===== src/rtl/apb_requester_pkg.sv =====
// Shared types and field positions for the stream-to-APB requester.
package apb_requester_pkg;

   typedef enum logic [2:0] {
      S_IDLE,
      S_ADDR,
      S_WDATA,
      S_SETUP,
      S_ACCESS,
      S_RDATA,
      S_STATUS,
      S_DRAIN
   } state_e;

   localparam int unsigned HDR_WRITE_BIT = 31;
   localparam int unsigned HDR_COUNT_LSB = 0;
   localparam int unsigned HDR_COUNT_W   = 8;

   localparam int unsigned ST_ERR_BIT    = 31;
   localparam int unsigned ST_TO_BIT     = 30;
   localparam int unsigned ST_FR_BIT     = 29;
   localparam int unsigned ST_BEATS_W    = 9;

   function automatic logic [31:0] status_word(input logic err, input logic to,
                                               input logic fr, input logic [ST_BEATS_W-1:0] beats);
      logic [31:0] w;
      w = '0;
      w[ST_ERR_BIT] = err;
      w[ST_TO_BIT]  = to;
      w[ST_FR_BIT]  = fr;
      w[ST_BEATS_W-1:0] = beats;
      return w;
   endfunction

endpackage


===== src/rtl/axis_apb_requester.sv =====
// Executes command frames from a 32-bit stream as APB transfers and returns response frames.
// Optional ACCESS-phase timeout enabled by defining APB_REQUESTER_TIMEOUT_EN.
module axis_apb_requester
   import apb_requester_pkg::*;
#(
   parameter int unsigned ADDR_WIDTH     = 32,
   parameter int unsigned TIMEOUT_CYCLES = 1024
) (
   input  logic                  clk,
   input  logic                  rst,
   input  logic                  cmd_tvalid,
   output logic                  cmd_tready,
   input  logic                  cmd_tlast,
   input  logic [31:0]           cmd_tdata,
   output logic                  rsp_tvalid,
   input  logic                  rsp_tready,
   output logic                  rsp_tlast,
   output logic [31:0]           rsp_tdata,
   output logic                  psel,
   output logic                  penable,
   output logic                  pwrite,
   output logic [ADDR_WIDTH-1:0] paddr,
   output logic [31:0]           pwdata,
   output logic [3:0]            pstrb,
   input  logic [31:0]           prdata,
   input  logic                  pready,
   input  logic                  pslverr,
   output logic                  busy
);

   state_e                  state_q;
   logic                    wr_q, last_q, err_q, to_q, fr_q, busy_q;
   logic [HDR_COUNT_W-1:0]  cnt_q;
   logic [ST_BEATS_W-1:0]   beats_q;
   logic                    psel_q, penable_q, pwrite_q;
   logic [ADDR_WIDTH-1:0]   paddr_q;
   logic [31:0]             pwdata_q, rsp_tdata_q;
   logic [3:0]              pstrb_q;
   logic                    rsp_tvalid_q, rsp_tlast_q;
   logic                    timeout_hit, beat_fail, is_final;

`ifdef APB_REQUESTER_TIMEOUT_EN
   localparam int unsigned TO_W = $clog2(TIMEOUT_CYCLES + 1);
   logic [TO_W-1:0] to_cnt_q;

   always_ff @(posedge clk or posedge rst) begin
      if (rst)                     to_cnt_q <= '0;
      else if (state_q == S_SETUP)  to_cnt_q <= '0;
      else if (state_q == S_ACCESS) to_cnt_q <= to_cnt_q + TO_W'(1);
   end

   assign timeout_hit = (state_q == S_ACCESS) && !pready &&
                        (to_cnt_q == TO_W'(TIMEOUT_CYCLES - 1));
`else
   assign timeout_hit = 1'b0;
`endif

   assign beat_fail  = timeout_hit || (pready && pslverr);
   assign is_final   = (beats_q == {1'b0, cnt_q});
   assign cmd_tready = !rst && (state_q inside {S_IDLE, S_ADDR, S_WDATA, S_DRAIN});

   assign psel       = psel_q;
   assign penable    = penable_q;
   assign pwrite     = pwrite_q;
   assign paddr      = paddr_q;
   assign pwdata     = pwdata_q;
   assign pstrb      = pstrb_q;
   assign rsp_tvalid = rsp_tvalid_q;
   assign rsp_tlast  = rsp_tlast_q;
   assign rsp_tdata  = rsp_tdata_q;
   assign busy       = busy_q;

   always_ff @(posedge clk or posedge rst) begin
      if (rst) begin
         state_q      <= S_IDLE;
         wr_q         <= 1'b0;
         last_q       <= 1'b0;
         err_q        <= 1'b0;
         to_q         <= 1'b0;
         fr_q         <= 1'b0;
         busy_q       <= 1'b0;
         cnt_q        <= '0;
         beats_q      <= '0;
         psel_q       <= 1'b0;
         penable_q    <= 1'b0;
         pwrite_q     <= 1'b0;
         paddr_q      <= '0;
         pwdata_q     <= '0;
         pstrb_q      <= '0;
         rsp_tvalid_q <= 1'b0;
         rsp_tlast_q  <= 1'b0;
         rsp_tdata_q  <= '0;
      end else begin
         case (state_q)
            S_IDLE: if (cmd_tvalid) begin
               wr_q    <= cmd_tdata[HDR_WRITE_BIT];
               cnt_q   <= cmd_tdata[HDR_COUNT_LSB +: HDR_COUNT_W];
               beats_q <= '0;
               err_q   <= cmd_tlast;
               fr_q    <= cmd_tlast;
               to_q    <= 1'b0;
               busy_q  <= 1'b1;
               if (cmd_tlast) begin
                  state_q      <= S_STATUS;
                  rsp_tvalid_q <= 1'b1;
                  rsp_tlast_q  <= 1'b1;
                  rsp_tdata_q  <= status_word(1'b1, 1'b0, 1'b1, '0);
               end else begin
                  state_q <= S_ADDR;
               end
            end
            S_ADDR: if (cmd_tvalid) begin
               paddr_q <= cmd_tdata[ADDR_WIDTH-1:0];
               if (wr_q && cmd_tlast) begin
                  err_q        <= 1'b1;
                  fr_q         <= 1'b1;
                  state_q      <= S_STATUS;
                  rsp_tvalid_q <= 1'b1;
                  rsp_tlast_q  <= 1'b1;
                  rsp_tdata_q  <= status_word(1'b1, 1'b0, 1'b1, '0);
               end else if (wr_q) begin
                  state_q <= S_WDATA;
               end else if (cmd_tlast) begin
                  pwrite_q <= 1'b0;
                  pstrb_q  <= 4'h0;
                  psel_q   <= 1'b1;
                  state_q  <= S_SETUP;
               end else begin
                  err_q   <= 1'b1;
                  fr_q    <= 1'b1;
                  state_q <= S_DRAIN;
               end
            end
            S_WDATA: if (cmd_tvalid) begin
               pwdata_q <= cmd_tdata;
               last_q   <= cmd_tlast;
               pwrite_q <= 1'b1;
               pstrb_q  <= 4'hF;
               psel_q   <= 1'b1;
               state_q  <= S_SETUP;
            end
            S_SETUP: begin
               penable_q <= 1'b1;
               state_q   <= S_ACCESS;
            end
            S_ACCESS: if (pready || timeout_hit) begin
               psel_q    <= 1'b0;
               penable_q <= 1'b0;
               if (beat_fail) begin
                  // A write whose word was not the frame end must still swallow the rest of the frame.
                  err_q <= 1'b1;
                  to_q  <= timeout_hit;
                  if (wr_q && !last_q) begin
                     state_q <= S_DRAIN;
                  end else begin
                     state_q      <= S_STATUS;
                     rsp_tvalid_q <= 1'b1;
                     rsp_tlast_q  <= 1'b1;
                     rsp_tdata_q  <= status_word(1'b1, timeout_hit, 1'b0, beats_q);
                  end
               end else begin
                  beats_q <= beats_q + 9'd1;
                  paddr_q <= paddr_q + ADDR_WIDTH'(4);
                  if (!wr_q) begin
                     state_q      <= S_RDATA;
                     rsp_tvalid_q <= 1'b1;
                     rsp_tlast_q  <= 1'b0;
                     rsp_tdata_q  <= prdata;
                  end else if (last_q) begin
                     err_q        <= !is_final;
                     fr_q         <= !is_final;
                     state_q      <= S_STATUS;
                     rsp_tvalid_q <= 1'b1;
                     rsp_tlast_q  <= 1'b1;
                     rsp_tdata_q  <= status_word(!is_final, 1'b0, !is_final, beats_q + 9'd1);
                  end else if (is_final) begin
                     err_q   <= 1'b1;
                     fr_q    <= 1'b1;
                     state_q <= S_DRAIN;
                  end else begin
                     state_q <= S_WDATA;
                  end
               end
            end
            S_RDATA: if (rsp_tready) begin
               if (beats_q == ({1'b0, cnt_q} + 9'd1)) begin
                  state_q     <= S_STATUS;
                  rsp_tlast_q <= 1'b1;
                  rsp_tdata_q <= status_word(1'b0, 1'b0, 1'b0, beats_q);
               end else begin
                  rsp_tvalid_q <= 1'b0;
                  psel_q       <= 1'b1;
                  state_q      <= S_SETUP;
               end
            end
            S_STATUS: if (rsp_tready) begin
               rsp_tvalid_q <= 1'b0;
               rsp_tlast_q  <= 1'b0;
               busy_q       <= 1'b0;
               state_q      <= S_IDLE;
            end
            S_DRAIN: if (cmd_tvalid && cmd_tlast) begin
               state_q      <= S_STATUS;
               rsp_tvalid_q <= 1'b1;
               rsp_tlast_q  <= 1'b1;
               rsp_tdata_q  <= status_word(err_q, to_q, fr_q, beats_q);
            end
            default: state_q <= S_IDLE;
         endcase
      end
   end

endmodule


===== config.mk =====
export PLATFORM = ihp-sg13g2
export DESIGN_NAME = axis_apb_requester
export DESIGN_NICKNAME = d
export VERILOG_FILES = /design/src/rtl/apb_requester_pkg.sv /design/src/rtl/axis_apb_requester.sv
export SDC_FILE = /design/constraint.sdc
export NUM_CORES = 1
export LEC_CHECK = 0
export ABC_AREA = 1
export BUFFER_PORTS_ARGS = -buffer_cell sg13g2_buf_2
export CAP_MARGIN = 15
export CORE_MARGIN = 25
export CORE_UTILIZATION = 49
export CTS_CLUSTER_SIZE = 8
export DETAILED_ROUTE_END_ITERATION = 7
export PLACE_DENSITY = 0.88
export RECOVER_POWER = 25
export SLEW_MARGIN = 20
export SYNTH_ARGS = -nofsm -noshare
export SYNTH_HDL_FRONTEND = slang
export SYNTH_SLANG_ARGS = --single-unit

===== constraint.sdc =====
create_clock -name clk -period 3 [get_ports clk]
set_input_delay 0.6 -clock clk [delete_from_list [all_inputs] [get_ports clk]]
set_output_delay 0.6 -clock clk [all_outputs]
set_load 0.01 [all_outputs]

==> impl_metrics.tcl, run 1 <==
set metrics [dict create \
    leakagePower_nw 634 \
    tightestPinTransition_ns 0.586 \
    core_um2 23300 \
    io_pins 178 \
    drv_fanout 1 \
    hold_start "rsp_tdata[2]" \
    period_needed_ns 2.36 \
    maxCapViolations 0 \
    synth_largest_area_cell "dfrbpq_1" \
    avgSynthCellArea_um2 14.9 \
    gp_congestion 0.592 \
    maxSlewHeadroom_pct 76.6 \
    cts_resized 0 \
    crit_arrival_ns 2.60 \
    finClkSkew_ns 0.0104 \
    synth.most_common_cell "inv_1" \
    die_y_um 205 \
    report.final.slew_viol_count 0 \
    cts_tree "done" \
    grt_pass1_wl_um 42700 \
    ys_top_cells_by_count "inv_1, dfrbpq_1, o21ai_1" \
    via_count 6138 \
    dp_hpwl_um 22400 \
    grt_overflow 0 \
    row_count 40 \
    nFillCells 1112 \
    worstSkewPairLatency_ns 0.37 \
    rsz0062_at_grt "false" \
    cts_max_level 5 \
    antenna_found_initial 0 \
    path_cells "nand3_1 > nor3_2 > nand4_1 > nor3_2 > nand4_1 > nor3_2 > nand4_1 > nor3_2 > nand2_2 > xnor2_1 > o21ai_1 > nand2_1" \
    peakVddDrop_mv 9.95 \
    yosys-mux-area-fraction_pct 2.01 \
    drt_iter0_markers 408 \
    critPathSlowestCell "nand4_1" \
    synth_compound_area_share_pct 16.1 \
    synth_comb_area_leader "simple AND/OR/NAND/NOR gates" \
    syn-num-nets 859 \
    design.die.area_um2 42000 \
    fmax_mhz 425 \
    cp_top_family "simple AND/OR/NAND/NOR gates" \
    antennaDiodeCount 0 \
    drive_above_1_share_pct 22.1 \
    cpPeakStageDelay_ns 0.29 \
    ctsHoldBuffers 0 \
    placed_cell_area_um2 13500 \
    path_clk_slew_ns 0.02 \
    drt_pass1_iterations 5 \
    violations "max-fanout violations" \
    first_global_vias 6082 \
    cts_root_buffer "buf_8" \
    synthFlopType "dfrbpq_1" \
    taps 0 \
    setup_viol 0 \
    ys_top_cells_by_area "dfrbpq_1, o21ai_1, nand2_1" \
    synth_cell_types 27 \
    yosysSeqAreaShare_pct 52.5 \
    port_buffers 177 \
    hp-class "flip-flop to flip-flop" \
    initial_core_util_pct 50.5 \
    fin_nets 1110 \
    synth-simple-area-share_pct 17.2 \
    wl_per_cell_um 27.5 \
    fp.dieW_um 205 \
    cts_buffers 49 \
    period_share_pct 78.5 \
    clock_path_buffers 3 \
    vias_per_cell 5.91 \
    finalSetupTns_ns 0 \
    startpoint "paddr[3]" \
    ys_seq_elements 126 \
    crit_path_frequent_cell "nor3_2" \
    cp_max_fo 6 \
    multiInputGateArea_um2 4550 \
    regArea_um2 6170 \
    status "finished, violations left" \
    final_area_um2 15000 \
    startpoint_type "flip-flop" \
    clock_sinks 126 \
    post-cts-setup-buffers 0 \
    grt_max_degree 17 \
    grt_usage_pct 9.02 \
    criticalPathCategory "flip-flop to flip-flop" \
    yosys.area.top_type_share_pct 52.5 \
    fin_util_pct 64.5 \
    netlist_area_um2 11800 \
    crit_required_ns 3.24 \
    syn2layout_area_growth_pct 27.8 \
    drc 0 \
    crit_buf_inv 0 \
    cp-end-kind "flip-flop" \
    rr_startpoint "paddr[3]" \
    ant_nets 0 \
    wl_um 28500 \
    finalHoldViolations 0 \
    netlist_instances 788 \
    synth-xor-area-share_pct 3.33 \
    synth_warnings 1 \
    power.density_nw_per_um2 556 \
]
-- per-layer routing --
layer | track usage (%) | share of wire (%) | routed length (µm)
Metal5 | 0 | 0.16 | 46
Metal4 | 0.126 | 2.8 | 786
Metal3 | 15.1 | 47 | 13400
Metal2 | 21.5 | 50 | 14300
-- logic make-up after synthesis --
kind of cell / count (synthesis)
xor+xnor: 27
buf+inv: 174
mux: 13
compound gates: 200
simple gates: 248
flops: 126
-- metrics by stage --
stage          power [mW]  worst slack (ns)  hold slack [ns]  std cells
2_1_floorplan        5.11            0.0365            0.268        788
3_3_place_gp         6.04             0.864            0.277        988
3_5_place_dp         6.11             0.723            0.282        988
4_1_cts              8.37             0.692            0.289       1039
5_1_grt              8.80             0.432            0.298       1039
6_report             8.35             0.645            0.285       1039
-- sequential cells by signal (all words and copies together) (netlist names), 3 cells and up --
signal and flops:
state_q 3, pwdata 32, paddr 32, rsp_tdata 32
cnt_q 8, beats_q 9
-- report_power, final --
group / internal [mW] / switching (mW)
Clock: 1.58 / 0.630
Sequential: 3.33 / 0.337
Combinational: 0.976 / 1.50
-- path summary, 6_finish.rpt --
path	to	slack, ns	cells after the start
worst max-delay path	paddr[30]	0.64	12
worst min-delay path	rsp_tdata[2]	0.28	2
worst max register to register	paddr[30]	0.64	12
worst min register to register	rsp_tdata[2]	0.28	2
max in group asynchronous	pwdata[19]	1.73	5
min in group asynchronous	psel	0.56	2
-- layout make-up --
type                    count  share of cell area, %
multi-input cells         488                   30.3
repair buffers            243                   13.9
clock buffers              49                   10.0
clock inverters             2                 0.0724
flip-flops and latches    126                   41.1
inverters                 131                   4.74
-- worst register-to-register path, delay by kind of cell (launching register included) --
family           cells  stage delay (ns)
AO/OA/AOI/OAI        1             0.09
AND/OR/NAND/NOR     10             1.83
XOR/XNOR             1             0.11
flip-flops           1             0.20
-- cell usage in the layout, fill, tap and decap left out, types with 26 or more instances in the layout --
cell      count
buf_2       176
inv_1       133
dfrbpq_1    126
o21ai_1     121
nand2_1     114
buf_1        67
nor2_1       50
a21oi_1      48
nand3_1      39
buf_8        33
xnor2_1      26
Power figures use the tool's default switching activity.
==> run 2, diff against run 1 <==
--- a/config.mk
+++ b/config.mk
@@ -5,14 +5,14 @@
 export SDC_FILE = /design/constraint.sdc
 export NUM_CORES = 1
 export LEC_CHECK = 0
-export ABC_AREA = 1
+export ABC_AREA = 0
 export BUFFER_PORTS_ARGS = -buffer_cell sg13g2_buf_2
 export CAP_MARGIN = 15
 export CORE_MARGIN = 25
-export CORE_UTILIZATION = 49
+export CORE_UTILIZATION = 55
 export CTS_CLUSTER_SIZE = 8
 export DETAILED_ROUTE_END_ITERATION = 7
-export PLACE_DENSITY = 0.88
+export PLACE_DENSITY = 0.91
 export RECOVER_POWER = 25
 export SLEW_MARGIN = 20
 export SYNTH_ARGS = -nofsm -noshare
==> constraint.sdc (replaced) <==
create_clock -name clk -period 2.32 [get_ports clk]
set_input_delay 0.464 -clock clk [delete_from_list [all_inputs] [get_ports clk]]
set_output_delay 0.464 -clock clk [all_outputs]
set_load 0.01 [all_outputs]
==> run 2 against run 1 <==
  * The run still ends with max-fanout violations unresolved
  * Clock skew barely moved
  * First-iteration DRC count rose by 54%
  * Non-clock buffer count rose by 40
  * Cell count rose by 5.8%
  * Via count rose by 22%
  * Setup slack got worse by 0.20 ns
==> impl_metrics.tcl, run 2 <==
set metrics [dict create \
    drive_above_1_share_pct 21.6 \
    syn2layout_area_growth_pct 22.6 \
    cp-end-kind "flip-flop" \
    synth_largest_area_cell "dfrbpq_1" \
    first_global_vias 7235 \
    cpPeakStageDelay_ns 0.24 \
    synth.most_common_cell "dfrbpq_1" \
    vias_per_cell 6.83 \
    post-cts-setup-buffers 0 \
    grt_pass1_wl_um 50300 \
    via_count 7510 \
    row_count 41 \
    yosys-mux-area-fraction_pct 6.59 \
    maxSlewHeadroom_pct 82.2 \
    status "finished, violations left" \
    tightestPinTransition_ns 0.446 \
    p_sw_share_pct 29.9 \
    drt_pass1_iterations 5 \
    synth_compound_area_share_pct 16.8 \
    synth_cell_types 35 \
    netlist_instances 857 \
    taps 0 \
    power.density_nw_per_um2 681 \
    cts_buffers 49 \
    rsz0062_at_grt "false" \
    crit_path_frequent_cell "buf_1" \
    design.die.area_um2 42700 \
    clock_sinks 126 \
    grt_usage_pct 10.2 \
    setup_viol 0 \
    ys_seq_elements 126 \
    clock_path_buffers 3 \
    grt_max_degree 17 \
    cts_tree "done" \
    power_frac_seq_pct 43.5 \
    ctsHoldBuffers 0 \
    synth_comb_area_leader "simple AND/OR/NAND/NOR gates" \
    synth-xor-area-share_pct 1.29 \
    worstSkewPairLatency_ns 0.37 \
    crit_required_ns 2.57 \
    wl_per_cell_um 30.4 \
    netlist_area_um2 13500 \
    fmax_mhz 535 \
    worst_slack_ns 0.449 \
    pwr-share-clk_pct 25.2 \
    syn-num-nets 928 \
    layout_commonest_cell "buf_2" \
    initial_core_util_pct 55.8 \
    core_um2 24200 \
    fp.dieW_um 207 \
    maxCapViolations 0 \
    drc 0 \
    ys_top_cells_by_count "dfrbpq_1, o21ai_1, nand3_1" \
    yosysSeqAreaShare_pct 45.7 \
    comb_power_share_pct 31.2 \
    antenna_found_initial 0 \
    layout.cells.non_filler 1099 \
    drv_fanout 1 \
    p_sw_mw 3.37 \
    antennaDiodeCount 0 \
    place_inst 1048 \
    critPathSlowestCell "dfrbpq_1" \
    path_cells "buf_1 > nor2b_2 > a221oi_1 > o21ai_1 > a21o_1 > buf_1 > buf_1 > nand2_1 > nand3_1" \
    peakVddDrop_mv 12.1 \
    pre_cts_slack_ns 0.485 \
    cts_resized 0 \
    fin_nets 1170 \
    drt_iter0_markers 628 \
    period_needed_ns 1.87 \
    yosys.area.top_type_share_pct 45.7 \
    layout_common_cells "buf_2, dfrbpq_1, buf_1, o21ai_1, nand3_1" \
    grt_overflow 0 \
    crit_buf_inv 3 \
    gp_congestion 0.590 \
    io_pins 178 \
    finClkSkew_ns 0.0107 \
    synth-simple-area-share_pct 21.9 \
    finalSetupTns_ns 0 \
    die_y_um 207 \
    wl_um 33400 \
    cts_root_buffer "buf_8" \
    synth_warnings 1 \
    report.final.slew_viol_count 0 \
    cp_top_family "buffers and inverters" \
    port_buffers 177 \
    startpoint_type "flip-flop" \
    cts_max_level 5 \
    path_clk_slew_ns 0.02 \
    dp_hpwl_um 25300 \
    avgSynthCellArea_um2 15.8 \
    cp_max_fo 8 \
    power.internal_mw 7.89 \
    hp-class "flip-flop to flip-flop" \
    violations "max-fanout violations" \
    criticalPathCategory "flip-flop to flip-flop" \
    period_share_pct 80.6 \
    crit_arrival_ns 2.12 \
    leakagePower_nw 613 \
    finalHoldViolations 0 \
    ant_nets 0 \
    ys_top_cells_by_area "dfrbpq_1, o21ai_1, mux2_1" \
    synthFlopType "dfrbpq_1" \
]
## run 2: changes by cell type after synthesis, moves of 17 or more
cell	delta
xnor2_1	-17
and2_1	+40
nand3_1	+28
inv_1	-99
buf_2	+28
o21ai_1	-22
nand2_1	-55
a221oi_1	+22
mux2_1	+36
## run 2: kinds of logic after synthesis
logic type,count (synthesis)
compound gates,222
xor+xnor,12
buf+inv,124
flops,126
mux,49
simple gates,324
## run 2: cell type report
type / count / area [µm²]
Fill cell: 1078 / 7630
Multi-Input combinational cell: 607 / 6290
Sequential cell: 126 / 6170
Timing Repair Buffer: 283 / 2390
Clock buffer: 49 / 1500
Inverter: 32 / 174
Clock inverter: 2 / 10.9
## run 2: power by group through the flow
stage | clock network [mW] | logic (mW) | registers [mW]
5_1_grt | 2.96 | 3.85 | 5.00
3_5_place_dp | 0 | 3.46 | 4.89
6_report | 2.84 | 3.52 | 4.90
4_1_cts | 2.85 | 3.50 | 4.89
2_1_floorplan | 0 | 2.16 | 4.87
3_3_place_gp | 0 | 3.34 | 4.85
## run 2: worst paths after layout
kind | from | to | slack [ns] | depth (start not counted)
worst max-delay path | state_q[2] | rsp_tdata[11] | 0.45 | 9
worst min-delay path | rsp_tlast | rsp_tlast | 0.29 | 2
worst max register to register | state_q[2] | rsp_tdata[11] | 0.45 | 9
worst min register to register | rsp_tlast | rsp_tlast | 0.29 | 2
max in group asynchronous | rst | pwdata[11] | 1.18 | 5
min in group asynchronous | rst | paddr[17] | 0.61 | 3
## run 2: metal layers
metal | track usage (%) | part of all wire, % | vias to the layer above | wire, µm
Metal4 | 0.239 | 5.9 | 12 | 1970
Metal1 | - | - | 3602 | -
Metal2 | 26.2 | 50 | 3526 | 16800
Metal3 | 15.7 | 44 | 370 | 14600
Metal5 | 0 | 0.11 | - | 36
## run 2: through the flow
step           util (%)  hold WS [ns]  total power, mW  instance area (µm²)
3_3_place_gp       62.2         0.281             8.19                15000
6_report           68.4         0.292             11.3                16500
3_5_place_dp       62.2         0.285             8.35                15000
4_1_cts            68.4         0.270             11.3                16500
2_1_floorplan         -         0.277             7.03                13500
5_1_grt            68.4         0.261             11.8                16500
## run 2: tightest hold or removal path, cell delays in order, from the launching register on
cell	delay (ns)
dfrbpq_1	0.17
inv_1	0.03
a21oi_1	0.05
==> run 3, diff against run 2 <==
--- a/config.mk
+++ b/config.mk
@@ -9,10 +9,10 @@
 export BUFFER_PORTS_ARGS = -buffer_cell sg13g2_buf_2
 export CAP_MARGIN = 15
 export CORE_MARGIN = 25
-export CORE_UTILIZATION = 55
+export CORE_UTILIZATION = 50
 export CTS_CLUSTER_SIZE = 8
 export DETAILED_ROUTE_END_ITERATION = 7
-export PLACE_DENSITY = 0.91
+export PLACE_DENSITY = 0.88
 export RECOVER_POWER = 25
 export SLEW_MARGIN = 20
 export SYNTH_ARGS = -nofsm -noshare
==> constraint.sdc (replaced) <==
create_clock -name clk -period 1.7 [get_ports clk]
set_input_delay 0.34 -clock clk [delete_from_list [all_inputs] [get_ports clk]]
set_output_delay 0.34 -clock clk [all_outputs]
set_load 0.01 [all_outputs]
==> run 3 against run 2 <==
  * The run still ends with max-fanout violations unresolved
  * Cell count increased by 2.6%
  * Design area rose by 1.9%
  * Critical endpoint is now rsp_tdata[3]
  * Largest cell class unchanged
  * Count of clock-buffer cells in the layout stayed put
  * Total power rose by 38%
==> impl_metrics.tcl, run 3 (synthesized netlist as in run 2, its figures left out) <==
set metrics [dict create \
    layout.cells.non_filler 1128 \
    grt_util_metal4_pct 0.0964 \
    drt_iter0_markers 665 \
    vias_per_cell 6.50 \
    first_global_vias 7249 \
    rr_startpoint "cnt_q[1]" \
    cp-end-kind "flip-flop" \
    report.final.slew_viol_count 0 \
    row_count 43 \
    design.die.area_um2 45900 \
    use_metal3_pct 14.8 \
    cp_max_fo 8 \
    fp.dieW_um 214 \
    via_count 7333 \
    clock_sinks 126 \
    period_needed_ns 1.63 \
    period_share_pct 96.1 \
    status "finished, violations left" \
    holdPathStages 3 \
    fin_nets 1199 \
    fmax_mhz 612 \
    initial_core_util_pct 50.7 \
    wl_per_cell_um 29.1 \
    reg2reg_slack_ns 0.07 \
    drt_pass1_iterations 4 \
    crit_arrival_ns 1.85 \
    finalHoldViolations 0 \
    antenna_found_initial 0 \
    busiest_layer "Metal2" \
    layout_common_cells "buf_2, dfrbpq_1, buf_1, o21ai_1, nand3_1" \
    violations "max-fanout violations" \
    pre_cts_slack_ns 0.0363 \
    antennaDiodeCount 0 \
    peakVddDrop_mv 12.0 \
    tightestPinTransition_ns 0.419 \
    holdWs_ns 0.170 \
    drive_above_1_share_pct 23.0 \
    taps 0 \
    placed_cell_area_um2 15300 \
    grt_usage_pct 9.35 \
    fin_util_pct 63.3 \
    syn2layout_area_growth_pct 24.8 \
    grt_overflow 0 \
    port_buffers 177 \
    layout_commonest_cell "buf_2" \
    drc 0 \
    gp_congestion 0.571 \
    leakagePower_nw 746 \
    maxSlewHeadroom_pct 83.3 \
    cts_root_buffer "buf_8" \
    rr_worst_depth 8 \
    core_um2 26600 \
    drv_fanout 1 \
    maxCapViolations 0 \
    use_metal2_pct 23.4 \
    final_area_um2 16900 \
    finClkSkew_ns 0.00638 \
    cts_tree "done" \
    hp-class "input pin to flip-flop" \
    p_total_mw 15.5 \
    startpoint_type "flip-flop" \
    worstSkewPairLatency_ns 0.37 \
    hold_end "rsp_tdata[28]" \
    power.density_nw_per_um2 920 \
    worst_slack_ns 0.0655 \
    crit_required_ns 1.91 \
    die_y_um 214 \
    grt_pass1_wl_um 49700 \
    cts_max_level 5 \
    path_clk_slew_ns 0.02 \
    dp_hpwl_um 25400 \
    io_pins 178 \
    ctsHoldBuffers 0 \
    place_inst 1075 \
    ant_nets 0 \
    setup_viol 0 \
    r2r-end "rsp_tdata[3]" \
    hold_start "prdata[28]" \
    cts_buffers 49 \
    criticalPathCategory "flip-flop to flip-flop" \
    finalSetupTns_ns 0 \
    wl_um 32800 \
    grt_max_degree 17 \
    clock_path_buffers 3 \
]
[run 3: area by class of cell]
| cell class | instances | area [µm²] |
|---|---|---|
| fillers | 1290 | 9750 |
| multi-input cells | 607 | 6300 |
| flip-flops and latches | 126 | 6180 |
| repair buffers | 312 | 2690 |
| clock buffers | 49 | 1500 |
| inverters | 32 | 174 |
| clock inverters | 2 | 10.9 |
[run 3: how the worst max path moves through the flow]
| stage | from | endpoint | slack (ns) | cells after the start |
|---|---|---|---|---|
| 6_report | cnt_q[1] | rsp_tdata[3] | 0.07 | 8 |
| 4_1_cts | state_q[1] | cmd_tready | 0.006 | 6 |
| 3_5_place_dp | cnt_q[0] | rsp_tdata[3] | 0.04 | 7 |
| 3_3_place_gp | pready | paddr[20] | 0.10 | 8 |
| 2_1_floorplan | rst | beats_q[0] | 0.05 | 1 |
| 5_1_grt | cnt_q[1] | rsp_tdata[3] | -0.02 | 8 |
[run 3: repair_timing]
item / 4_1_cts / 5_1_grt
endpoints found under the setup margin: 1 / 17
pin swaps: 0 / 3
setup buffers: 0 / 2
hold endpoints to repair: 0 / 0
gates resized for setup: 5 / 6
[run 3: critical path, stage by stage, from the launching register on]
cell and delay [ns]:
dfrbpq_1 0.25, nand3_1 0.11, buf_4 0.11, or3_1 0.13, mux2_1 0.15, nand2b_1 0.20
or2_1 0.19, buf_1 0.15, a221oi_1 0.18
[run 3: layer usage]
metal / wire length [µm] / part of all wire, %
Metal5: 25 / 0.076
Metal4: 1350 / 4.1
Metal3: 14700 / 45
Metal2: 16800 / 51
[run 3: power by group]
part	internal, mW	total, mW	switching (mW)
registers	5.92	6.68	0.759
clock network	2.79	3.92	1.14
logic	2.20	4.91	2.71
